===== src/rtl/mux_serial_port.sv =====
// Memory-mapped 8N1 console UART responder for the CPU6 bus.
// Status at BASE_ADDR, data at BASE_ADDR+1.
module mux_serial_port #(
  parameter logic [15:0] BASE_ADDR    = 16'hF200,
  parameter int          CLKS_PER_BIT = 16
) (
  input  logic        clock,
  input  logic        reset,
  input  logic [15:0] addressBus,
  input  logic [7:0]  dataOutBus,
  input  logic        writeEnBus,
  output logic [7:0]  dataInBus,
  output logic        selected,
  output logic        tx,
  input  logic        rx
);

  localparam int CW = $clog2(CLKS_PER_BIT);
  localparam logic [CW-1:0] C_LAST = CW'(CLKS_PER_BIT - 1);
  localparam logic [CW-1:0] C_HALF = CW'(CLKS_PER_BIT / 2 - 1);

  typedef enum logic [1:0] {
    TX_IDLE, TX_START, TX_DATA, TX_STOP
  } tx_state_t;

  typedef enum logic [1:0] {
    RX_IDLE, RX_START, RX_DATA, RX_STOP
  } rx_state_t;

  tx_state_t     r_tx_st, w_tx_st_n;
  logic [CW-1:0] r_tx_cnt, w_tx_cnt_n;
  logic [2:0]    r_tx_idx, w_tx_idx_n;
  logic [7:0]    r_tx_sh;
  logic [7:0]    r_hold;
  logic          r_hold_full;
  logic          w_tx_load;
  logic          w_tx_o;

  rx_state_t     r_rx_st, w_rx_st_n;
  logic [CW-1:0] r_rx_cnt, w_rx_cnt_n;
  logic [2:0]    r_rx_idx, w_rx_idx_n;
  logic [7:0]    r_rx_sh;
  logic [7:0]    r_rx_data;
  logic          r_rx_rdy, r_ovr, r_fe;
  logic          r_rx_s1, r_rx_s2, r_rx_prev;
  logic          w_rx_shift, w_rx_good, w_rx_bad;

  logic          w_wr_stat, w_wr_data;
  logic [7:0]    w_status;

  assign selected  = (addressBus[15:1] == BASE_ADDR[15:1]);
  assign w_wr_stat = selected & writeEnBus & ~addressBus[0];
  assign w_wr_data = selected & writeEnBus & addressBus[0]
                   & ~r_hold_full;
  assign w_status  = {3'b000, (r_tx_st != TX_IDLE), r_fe,
                      r_ovr, ~r_hold_full, r_rx_rdy};
  assign tx        = w_tx_o;

  // Read mux: zero when the CPU is addressing someone else.
  always_comb begin
    dataInBus = 8'h00;
    if (selected) begin
      dataInBus = addressBus[0] ? r_rx_data : w_status;
    end
  end

  // TX next-state: one counter times every bit; holding
  // register feeds the shifter whenever it is idle or done.
  always_comb begin
    w_tx_st_n  = r_tx_st;
    w_tx_cnt_n = r_tx_cnt;
    w_tx_idx_n = r_tx_idx;
    w_tx_load  = 1'b0;
    w_tx_o     = 1'b1;
    unique case (r_tx_st)
      TX_IDLE: begin
        if (r_hold_full) begin
          w_tx_load  = 1'b1;
          w_tx_st_n  = TX_START;
          w_tx_cnt_n = '0;
        end
      end
      TX_START: begin
        w_tx_o = 1'b0;
        if (r_tx_cnt == C_LAST) begin
          w_tx_st_n  = TX_DATA;
          w_tx_cnt_n = '0;
          w_tx_idx_n = 3'd0;
        end else begin
          w_tx_cnt_n = r_tx_cnt + 1'b1;
        end
      end
      TX_DATA: begin
        w_tx_o = r_tx_sh[r_tx_idx];
        if (r_tx_cnt == C_LAST) begin
          w_tx_cnt_n = '0;
          if (r_tx_idx == 3'd7) begin
            w_tx_st_n = TX_STOP;
          end else begin
            w_tx_idx_n = r_tx_idx + 1'b1;
          end
        end else begin
          w_tx_cnt_n = r_tx_cnt + 1'b1;
        end
      end
      TX_STOP: begin
        if (r_tx_cnt == C_LAST) begin
          w_tx_cnt_n = '0;
          if (r_hold_full) begin
            w_tx_load = 1'b1;
            w_tx_st_n = TX_START;
          end else begin
            w_tx_st_n = TX_IDLE;
          end
        end else begin
          w_tx_cnt_n = r_tx_cnt + 1'b1;
        end
      end
      default: w_tx_st_n = TX_IDLE;
    endcase
  end

  // TX registers; a write only lands while holding is empty,
  // so it never collides with a holding-to-shifter load.
  always_ff @(posedge clock) begin
    if (reset) begin
      r_tx_st     <= TX_IDLE;
      r_tx_cnt    <= '0;
      r_tx_idx    <= 3'd0;
      r_tx_sh     <= 8'h00;
      r_hold      <= 8'h00;
      r_hold_full <= 1'b0;
    end else begin
      r_tx_st  <= w_tx_st_n;
      r_tx_cnt <= w_tx_cnt_n;
      r_tx_idx <= w_tx_idx_n;
      if (w_tx_load) begin
        r_tx_sh     <= r_hold;
        r_hold_full <= 1'b0;
      end else if (w_wr_data) begin
        r_hold      <= dataOutBus;
        r_hold_full <= 1'b1;
      end
    end
  end

  // rx synchronizer; left free-running through reset so only
  // a genuine falling edge after reset can start a frame.
  always_ff @(posedge clock) begin
    r_rx_s1   <= rx;
    r_rx_s2   <= r_rx_s1;
    r_rx_prev <= r_rx_s2;
  end

  // RX next-state: half-bit start check, then bit-centre
  // samples of eight data bits and the stop bit.
  always_comb begin
    w_rx_st_n  = r_rx_st;
    w_rx_cnt_n = r_rx_cnt;
    w_rx_idx_n = r_rx_idx;
    w_rx_shift = 1'b0;
    w_rx_good  = 1'b0;
    w_rx_bad   = 1'b0;
    unique case (r_rx_st)
      RX_IDLE: begin
        if (r_rx_prev & ~r_rx_s2) begin
          w_rx_st_n  = RX_START;
          w_rx_cnt_n = '0;
        end
      end
      RX_START: begin
        if (r_rx_cnt == C_HALF) begin
          w_rx_cnt_n = '0;
          w_rx_idx_n = 3'd0;
          w_rx_st_n  = r_rx_s2 ? RX_IDLE : RX_DATA;
        end else begin
          w_rx_cnt_n = r_rx_cnt + 1'b1;
        end
      end
      RX_DATA: begin
        if (r_rx_cnt == C_LAST) begin
          w_rx_cnt_n = '0;
          w_rx_shift = 1'b1;
          if (r_rx_idx == 3'd7) begin
            w_rx_st_n = RX_STOP;
          end else begin
            w_rx_idx_n = r_rx_idx + 1'b1;
          end
        end else begin
          w_rx_cnt_n = r_rx_cnt + 1'b1;
        end
      end
      RX_STOP: begin
        if (r_rx_cnt == C_LAST) begin
          w_rx_cnt_n = '0;
          w_rx_st_n  = RX_IDLE;
          w_rx_good  = r_rx_s2;
          w_rx_bad   = ~r_rx_s2;
        end else begin
          w_rx_cnt_n = r_rx_cnt + 1'b1;
        end
      end
      default: w_rx_st_n = RX_IDLE;
    endcase
  end

  // RX registers and sticky flags; a set wins over a
  // same-edge write-1-to-clear.
  always_ff @(posedge clock) begin
    if (reset) begin
      r_rx_st   <= RX_IDLE;
      r_rx_cnt  <= '0;
      r_rx_idx  <= 3'd0;
      r_rx_sh   <= 8'h00;
      r_rx_data <= 8'h00;
      r_rx_rdy  <= 1'b0;
      r_ovr     <= 1'b0;
      r_fe      <= 1'b0;
    end else begin
      r_rx_st  <= w_rx_st_n;
      r_rx_cnt <= w_rx_cnt_n;
      r_rx_idx <= w_rx_idx_n;
      if (w_rx_shift) begin
        r_rx_sh <= {r_rx_s2, r_rx_sh[7:1]};
      end
      if (w_rx_good) begin
        r_rx_data <= r_rx_sh;
      end
      r_rx_rdy <= w_rx_good
                | (r_rx_rdy & ~(w_wr_stat & dataOutBus[0]));
      r_ovr    <= (w_rx_good & r_rx_rdy)
                | (r_ovr & ~(w_wr_stat & dataOutBus[2]));
      r_fe     <= w_rx_bad
                | (r_fe & ~(w_wr_stat & dataOutBus[3]));
    end
  end

endmodule


===== config.mk =====
export PLATFORM = asap7
export DESIGN_NAME = mux_serial_port
export DESIGN_NICKNAME = d
export VERILOG_FILES = /design/src/rtl/mux_serial_port.sv
export SDC_FILE = /design/constraint.sdc
export NUM_CORES = 1
export LEC_CHECK = 0
export ABC_AREA = 0
export BUFFER_PORTS_ARGS = -buffer_cell BUFx4_ASAP7_75t_R
export CAP_MARGIN = 20
export CORE_UTILIZATION = 55
export CORNER = BC
export CTS_BUF_LIST = BUFx8_ASAP7_75t_R
export CTS_CLUSTER_SIZE = 14
export DETAILED_ROUTE_END_ITERATION = 8
export HOLD_SLACK_MARGIN = 12.0
export PLACE_DENSITY = 0.84
export SLEW_MARGIN = 10
export SYNTH_ARGS = -nofsm -noshare
export SYNTH_HDL_FRONTEND = slang
export SYNTH_SLANG_ARGS = --single-unit

===== constraint.sdc =====
# times in ps, capacitances in fF
create_clock -name clock -period 370 [get_ports clock]
set_input_delay 55.5 -clock clock [delete_from_list [all_inputs] [get_ports clock]]
set_output_delay 55.5 -clock clock [all_outputs]
set_load 5 [all_outputs]

==> impl_metrics.sql, run 1 <==
INSERT INTO impl_metrics (metric_group, metric, value, unit) VALUES
('clock_tree', 'cts_setup_buffers', '0', ''),
('placement', 'placement.io_buffers', '37', ''),
('global_routing', 'grt.m2_usage', '15.2', '%'),
('synthesis', 'synth_seq_area_share', '41.1', '%'),
('placement', 'dpl.hpwl', '488', 'microns'),
('global_routing', 'grtUsagem4', '2.59', '%'),
('global_routing', 'grt_util_m3', '16.2', '%'),
('drt', 'dr_wl_m3', '352', 'microns'),
('critical_path', 'worst_r2r_path_depth', '5', ''),
('sta', 'min_period_over_period', '73.0', '%'),
('hold_path', 'worstHoldPathCells', '1', ''),
('critical_path', 'register_to_register_setup_slack', '152', 'ps'),
('synthesis', 'synth.distinct_cells', '24', ''),
('floorplanning', 'die_area', '112', 'sq um'),
('global_routing', 'grt_pass1_vias', '2677', ''),
('hold_path', 'timing.hold.worst.class', 'in -> reg', ''),
('final_layout', 'mostFrequentLayoutCell', 'DFFHQNx1', ''),
('clock_tree', 'worst_setup_hold_path_clk_slew', '11', 'ps'),
('drt', 'wl_per_cell', '1.61', 'microns'),
('drt', 'm4_routed_wirelength', '39', 'microns'),
('synthesis', 'syn_std_cell_area', '40.5', 'sq um'),
('synthesis', 'yosys_register_bits', '57', ''),
('outcome', 'result_of_the_run', 'finished, final reports clean', ''),
('sta', 'worstMarginPinSlew', '161', 'ps'),
('floorplanning', 'chipHeight', '10.6', 'microns'),
('sta', 'fin_setup_tns', '0', 'ps'),
('drt', 'num_vias', '2793', ''),
('synthesis', 'postSynthCellCount', '327', ''),
('final_layout', 'layout_common_cells', 'DFFHQNx1 (57), NAND2x1 (53), INVx1 (50)', ''),
('synthesis', 'top_post_synthesis_cells_by_area', 'DFFHQNx1 (41%), OA211x2 (12%), NAND2x1 (11%)', ''),
('placement', 'placed_cells_incl_taps', '405', ''),
('floorplanning', 'ios', '38', ''),
('global_routing', 'grt.overflow.total', '0', ''),
('sta', 'fin_crit', '270', 'ps'),
('synthesis', 'synth_nets', '355', ''),
('clock_tree', 'cts.hold.buffers_added', '0', ''),
('critical_path', 'critical_path.reg2reg.endpoint', 'r_hold[4]$_SDFFE_PP0P_', ''),
('drt', 'drt_pass1_iterations', '4', ''),
('power', 'p_leak', '30.2', 'nW'),
('power', 'power.density_cell_area', '10400', 'mW/mm^2'),
('global_routing', 'globalRouteTotalUtil', '7.90', '%'),
('final_layout', 'post-route-util', '64.8', '%'),
('final_layout', 'final_cell_area', '46.3', 'sq um'),
('final_layout', 'final_layout_size_suffix_gt1_share', '32.0', '%'),
('sta', 'final-setup-viol-count', '0', ''),
('sta', 'drv_slew', '0', ''),
('clock_tree', 'post_cts.resized_instances', '0', ''),
('floorplanning', 'floorplan.initialDensity', '56.7', '%'),
('floorplanning', 'core_area', '71.4', 'sq um'),
('placement', 'gp_congestion', '0.530', ''),
('final_layout', 'num-nets-final', '382', ''),
('critical_path', 'timing_worst_setup_path_type', 'reg -> out', ''),
('critical_path', 'timing.critical_path.from', 'r_tx_idx[1]$_SDFFE_PP0P_', ''),
('clock_tree', 'cts_max_level', '3', ''),
('sta', 'relSlewSlack', '49.7', '%'),
('sta', 'finalClockSkew', '2.34', 'ps'),
('power', 'ir_drop', '2.83', 'mV'),
('synthesis', 'synth_largest_type_area_fraction', '41.1', '%'),
('sta', 'timing.final.hold_violations', '0', ''),
('final_layout', 'stdcell_count', '421', ''),
('drt', 'totalWireLength', '679', 'microns'),
('sta', 'unrepaired_setup_endpoints_after_global_routing', 'no', ''),
('floorplanning', 'floorplan.rows', '31', ''),
('drt', 'drt-initial-drc-count', '100', ''),
('critical_path', 'worstSetupEndpointType', 'primary output', ''),
('hold_path', 'worstHoldEndpoint', 'r_rx_s1$_DFF_P_', ''),
('synthesis', 'netlist.top_cell.by_area', 'DFFHQNx1', ''),
('clock_tree', 'clk_latency', '40', 'ps'),
('critical_path', 'cp_data_required_time', '315', 'ps'),
('critical_path', 'rr_startpoint', 'r_hold_full$_SDFFE_PP0P_', ''),
('sta', 'timing_limited_maximum_frequency', '3.70', 'GHz');
==> logic make-up (layout without fill, tap and decap cells) <==
family | count (synthesis) | in the layout | share of synthesized area, %
AOI/OAI and AO/OA | 82 | 82 | 22.4
buffers and inverters | 70 | 102 | 10.0
and+or+nand+nor | 118 | 118 | 26.5
DFF | 57 | 57 | 41.1
==> critical path: stages (launching register included) <==
cell	delay (ps)
DFFHQNx1	67
NAND2x1	9
OA211x2	27
OR3x1	21
AO21x1	16
OA21x2	12
BUFx4	21
==> metrics by stage <==
step	setup WS, ps	total power, W
global placement	119	0.000266
finish	99.8	0.000483
floorplan	131	0.000256
CTS	100	0.000484
detailed placement	115	0.000266
global route	93.8	0.000493
==> metal layers <==
| metal | vias to the layer above | part of all wire [%] |
|---|---|---|
| M7 | - | 0 |
| M6 | 0 | 0 |
| M5 | 0 | 6.0 |
| M4 | 46 | 5.7 |
| M3 | 112 | 52 |
| M2 | 1474 | 36 |
| M1 | 1161 | - |
==> registers in the layout, summed over array words and instances, names as in the netlist, 2 cells and up <==
| signal | cells |
|---|---|
| r_rx_data | 8 |
| r_tx_idx | 3 |
| r_rx_sh | 8 |
| r_hold | 8 |
| r_rx_st | 2 |
| r_tx_sh | 8 |
| r_rx_idx | 3 |
| r_rx_cnt | 4 |
| r_tx_cnt | 4 |
| r_tx_st | 2 |
==> area by class of cell <==
type	instances	area, sq um
flip-flops and latches	57	16.6
repair buffers	37	3.78
clock inverters	6	0.408
well taps	62	1.81
fillers	386	25.1
clock buffers	10	1.75
inverters	49	2.14
multi-input cells	200	19.8
==> cell usage after synthesis <==
cell type / number
OR4x1: 6
AOI211x1: 1
AND2x2: 5
AND4x1: 3
OA211x2: 42
OR3x1: 20
OAI21x1: 4
NOR3x1: 1
OA21x2: 13
AO21x1: 12
BUFx12f: 1
NAND2x1: 53
INVx1: 49
AOI21x1: 10
AND5x1: 5
BUFx3: 3
BUFx6f: 2
OR2x2: 2
NOR2x1: 11
AND3x1: 10
DFFHQNx1: 57
OR3x2: 1
BUFx2: 15
OR5x1: 1
==> worst max-delay path by stage <==
stage,endpoint,cells past startpoint
2_1_floorplan,dataInBus[5],5
3_3_place_gp,dataInBus[6],7
3_5_place_dp,dataInBus[5],7
4_1_cts,tx,6
5_1_grt,tx,6
6_report,tx,6
==> power by group <==
part           internal, W   total, W  switching, W
clock network     0.000128   0.000224     0.0000956
registers         0.000234   0.000236    0.00000173
logic            0.0000124  0.0000236     0.0000112
total             0.000375   0.000483      0.000109
Note: power is estimated with default switching activity, not from simulation.
==> run 2: changes to the inputs <==
--- a/config.mk
+++ b/config.mk
@@ -8,13 +8,13 @@
 export ABC_AREA = 0
 export BUFFER_PORTS_ARGS = -buffer_cell BUFx4_ASAP7_75t_R
 export CAP_MARGIN = 20
-export CORE_UTILIZATION = 55
+export CORE_UTILIZATION = 54
 export CORNER = BC
 export CTS_BUF_LIST = BUFx8_ASAP7_75t_R
 export CTS_CLUSTER_SIZE = 14
 export DETAILED_ROUTE_END_ITERATION = 8
 export HOLD_SLACK_MARGIN = 12.0
-export PLACE_DENSITY = 0.84
+export PLACE_DENSITY = 0.85
 export SLEW_MARGIN = 10
 export SYNTH_ARGS = -nofsm -noshare
 export SYNTH_HDL_FRONTEND = slang
==> constraint.sdc (replaced) <==
# times in ps, capacitances in fF
create_clock -name clock -period 225 [get_ports clock]
set_input_delay 33.75 -clock clock [delete_from_list [all_inputs] [get_ports clock]]
set_output_delay 33.75 -clock clock [all_outputs]
set_load 5 [all_outputs]
==> run 2 against run 1 <==
The run now ends with setup timing unresolved. Worst hold slack got worse by 3.4 ps. Die area grew 1.5%. Register-to-register slack lost 130 ps. Global-route usage shrank 0.069 points. Sequential power rose by 64%. Critical path type unchanged. Largest cell class unchanged.
==> impl_metrics.sql, run 2 (synthesis gave the netlist of run 1 again) <==
INSERT INTO impl_metrics (metric_group, metric, value, unit) VALUES
('sta', 'fin_crit', '226', 'ps'),
('drt', 'drt_pass1_iterations', '4', ''),
('final_layout', 'areaGrowthSynthToFinish', '18.0', '%'),
('final_layout', 'mostFrequentLayoutCell', 'DFFHQNx1', ''),
('final_layout', 'layout_common_cells', 'DFFHQNx1 (56), NAND2x1 (53), INVx1 (51)', ''),
('clock_tree', 'cts_buffer_depth', '2', ''),
('drt', 'detail_route.drc_violations', '0', ''),
('power', 'power_switching', '0.000180', 'W'),
('sta', 'fin_setup_tns', '-1.34', 'ps'),
('critical_path', 'arrival', '193', 'ps'),
('floorplanning', 'floorplan.initialDensity', '56.3', '%'),
('final_layout', 'num-nets-final', '399', ''),
('clock_tree', 'cts_max_level', '3', ''),
('critical_path', 'worst_path_max_delay_cell', 'DFFHQNx2', ''),
('drt', 'postRouteAntennaNets', '0', ''),
('sta', 'unrepaired_setup_endpoints_after_global_routing', 'yes', ''),
('final_layout', 'antenna-diode-count', '0', ''),
('clock_tree', 'worst_setup_hold_path_clk_slew', '11', 'ps'),
('critical_path', 'critPathMostFrequentCell', 'BUFx6f', ''),
('clock_tree', 'cts_sinks', '57', ''),
('critical_path', 'crit_path_max_incr_delay', '43', 'ps'),
('sta', 'finalClockSkew', '2.32', 'ps'),
('job', 'max_cap_check_violation_count', '0', ''),
('power', 'pwr-share-comb', '5.5', '%'),
('global_routing', 'largest_net_degree_at_the_start_of_global_routing', '21', ''),
('sta', 'relSlewSlack', '81.9', '%'),
('clock_tree', 'clk_latency', '39', 'ps'),
('final_layout', 'final_cell_area', '47.7', 'sq um'),
('clock_tree', 'cts-root-buf', 'BUFx8', ''),
('sta', 'finalWorstSetupSlack', '-1.34', 'ps'),
('sta', 'worstMarginPinSlew', '58.0', 'ps'),
('hold_path', 'timing.hold.worst.class', 'in -> reg', ''),
('drt', 'drt-initial-drc-count', '66', ''),
('power', 'power.density_cell_area', '16300', 'mW/mm^2'),
('power', 'power_report.internal_total', '0.000600', 'W'),
('sta', 'min_period_over_period', '101', '%'),
('placement', 'dpl.hpwl', '489', 'microns'),
('critical_path', 'cp_data_required_time', '191', 'ps'),
('critical_path', 'timing_worst_setup_path_type', 'reg -> out', ''),
('floorplanning', 'ios', '38', ''),
('outcome', 'violations', 'setup timing', ''),
('sta', 'timing.final.hold_violations', '0', ''),
('global_routing', 'grt_first_pass_wirelength', '1150', 'microns'),
('placement', 'gp_congestion', '0.540', ''),
('global_routing', 'grt_pass1_vias', '2810', ''),
('outcome', 'result_of_the_run', 'finished, violations left', ''),
('sta', 'final-setup-viol-count', '1', ''),
('clock_tree', 'tritoncts', 'done', ''),
('floorplanning', 'chipHeight', '10.7', 'microns'),
('critical_path', 'path_max_fanout', '5', ''),
('power', 'p_leak', '32.6', 'nW'),
('power', 'sequentialPowerShare', '49.5', '%'),
('floorplanning', 'die_w', '10.7', 'microns'),
('drt', 'num_vias', '2896', ''),
('power', 'ir_drop', '6.26', 'mV'),
('sta', 'drv_slew', '0', ''),
('sta', 'timing_limited_maximum_frequency', '4.42', 'GHz'),
('floorplanning', 'core_area', '71.9', 'sq um'),
('critical_path', 'worst_setup_path_start_kind', 'flop', ''),
('global_routing', 'grt.overflow.total', '0', ''),
('floorplanning', 'floorplan.rows', '31', ''),
('final_layout', 'n_fill_cell', '363', ''),
('clock_tree', 'numCtsBuffers', '9', ''),
('placement', 'placement.cell_area', '45.3', 'sq um'),
('critical_path', 'timing.critical_path.cells', 'BUFx6f, NAND2x1, OA211x2, OR3x1, AO21x1, OA21x2, BUFx6f', ''),
('power', 'clock_group_share_of_total_power', '45.0', '%'),
('drt', 'wl_per_cell', '1.56', 'microns'),
('power', 'finalPower', '0.000780', 'W'),
('final_layout', 'final_layout_size_suffix_gt1_share', '35.1', '%'),
('drt', 'avgViaCountPerCell', '6.61', ''),
('drt', 'totalWireLength', '683', 'microns'),
('global_routing', 'globalRouteTotalUtil', '7.84', '%'),
('floorplanning', 'die_area', '114', 'sq um'),
('placement', 'placement.io_buffers', '37', ''),
('critical_path', 'worstSetupEndpointType', 'primary output', ''),
('power', 'net_switching_fraction_of_the_power', '23.1', '%');
[run 2: timing repair]
item | CTS | global route
endpoints found under the hold margin | 1 | 0
gates resized for setup | 3 | 0
hold buffers | 2 | 0
endpoints found under the setup margin | 1 | 1
setup buffers | 2 | 0
pin swaps | 1 | 0
[run 2: through the flow]
step | worst slack, ps | hold WS [ps] | cells | utilization, %
2_1_floorplan | 20.9 | 24.6 | 327 | -
3_3_place_gp | 16.7 | 28.4 | 418 | 63.0
3_5_place_dp | 13.6 | 28.4 | 418 | 63.0
4_1_cts | -1.34 | 16.8 | 438 | 66.4
5_1_grt | -6.33 | 16.8 | 438 | 66.4
6_report | -1.34 | 17.3 | 438 | 66.4
[run 2: per-layer routing]
metal | wire [microns] | up-vias | track usage (%)
M7 | 0 | - | 0
M4 | 46 | 45 | 2.67
M3 | 344 | 125 | 15.7
M1 | - | 1195 | -
M5 | 42 | 0 | 4.24
M6 | 0 | 0 | 0
M2 | 250 | 1531 | 15.9
[run 2: worst paths after layout]
kind	endpoint	from	slack, ps	cells after the start
max	tx	r_tx_idx[1]$_SDFFE_PP0P_	-1	7
min	r_tx_cnt[1]$_SDFFE_PP0P_	reset	17	2
max reg2reg	r_rx_data[7]$_SDFFE_PP0P_	r_rx_cnt[3]$_SDFFE_PP0P_	26	5
min reg2reg	r_rx_s2$_DFF_P_	r_rx_s1$_DFF_P_	29	1
[run 2: area by class of cell]
type,count,area (sq um),area share [%]
Inverter,49,2.14,4.49
Multi-Input combinational cell,200,19.8,41.5
Tap cell,62,1.81,3.79
Clock inverter,7,0.467,0.977
Timing Repair Buffer,54,5.32,11.1
Clock buffer,9,1.57,3.30
Sequential cell,57,16.6,34.8
[run 2: worst max-delay path: cells and delay by family (launching register included)]
kind	cells	cell delay, ps
compound gates	3	53
buf+inv	2	30
flops	1	43
simple gates	2	27
[run 2: power groups by stage]
stage               registers [W]  clock network, W  logic (W)
floorplan                0.000398                 0  0.0000225
global placement         0.000398                 0  0.0000416
detailed placement       0.000398                 0  0.0000418
CTS                      0.000386          0.000353  0.0000427
global route             0.000386          0.000366  0.0000446
finish                   0.000386          0.000351  0.0000427
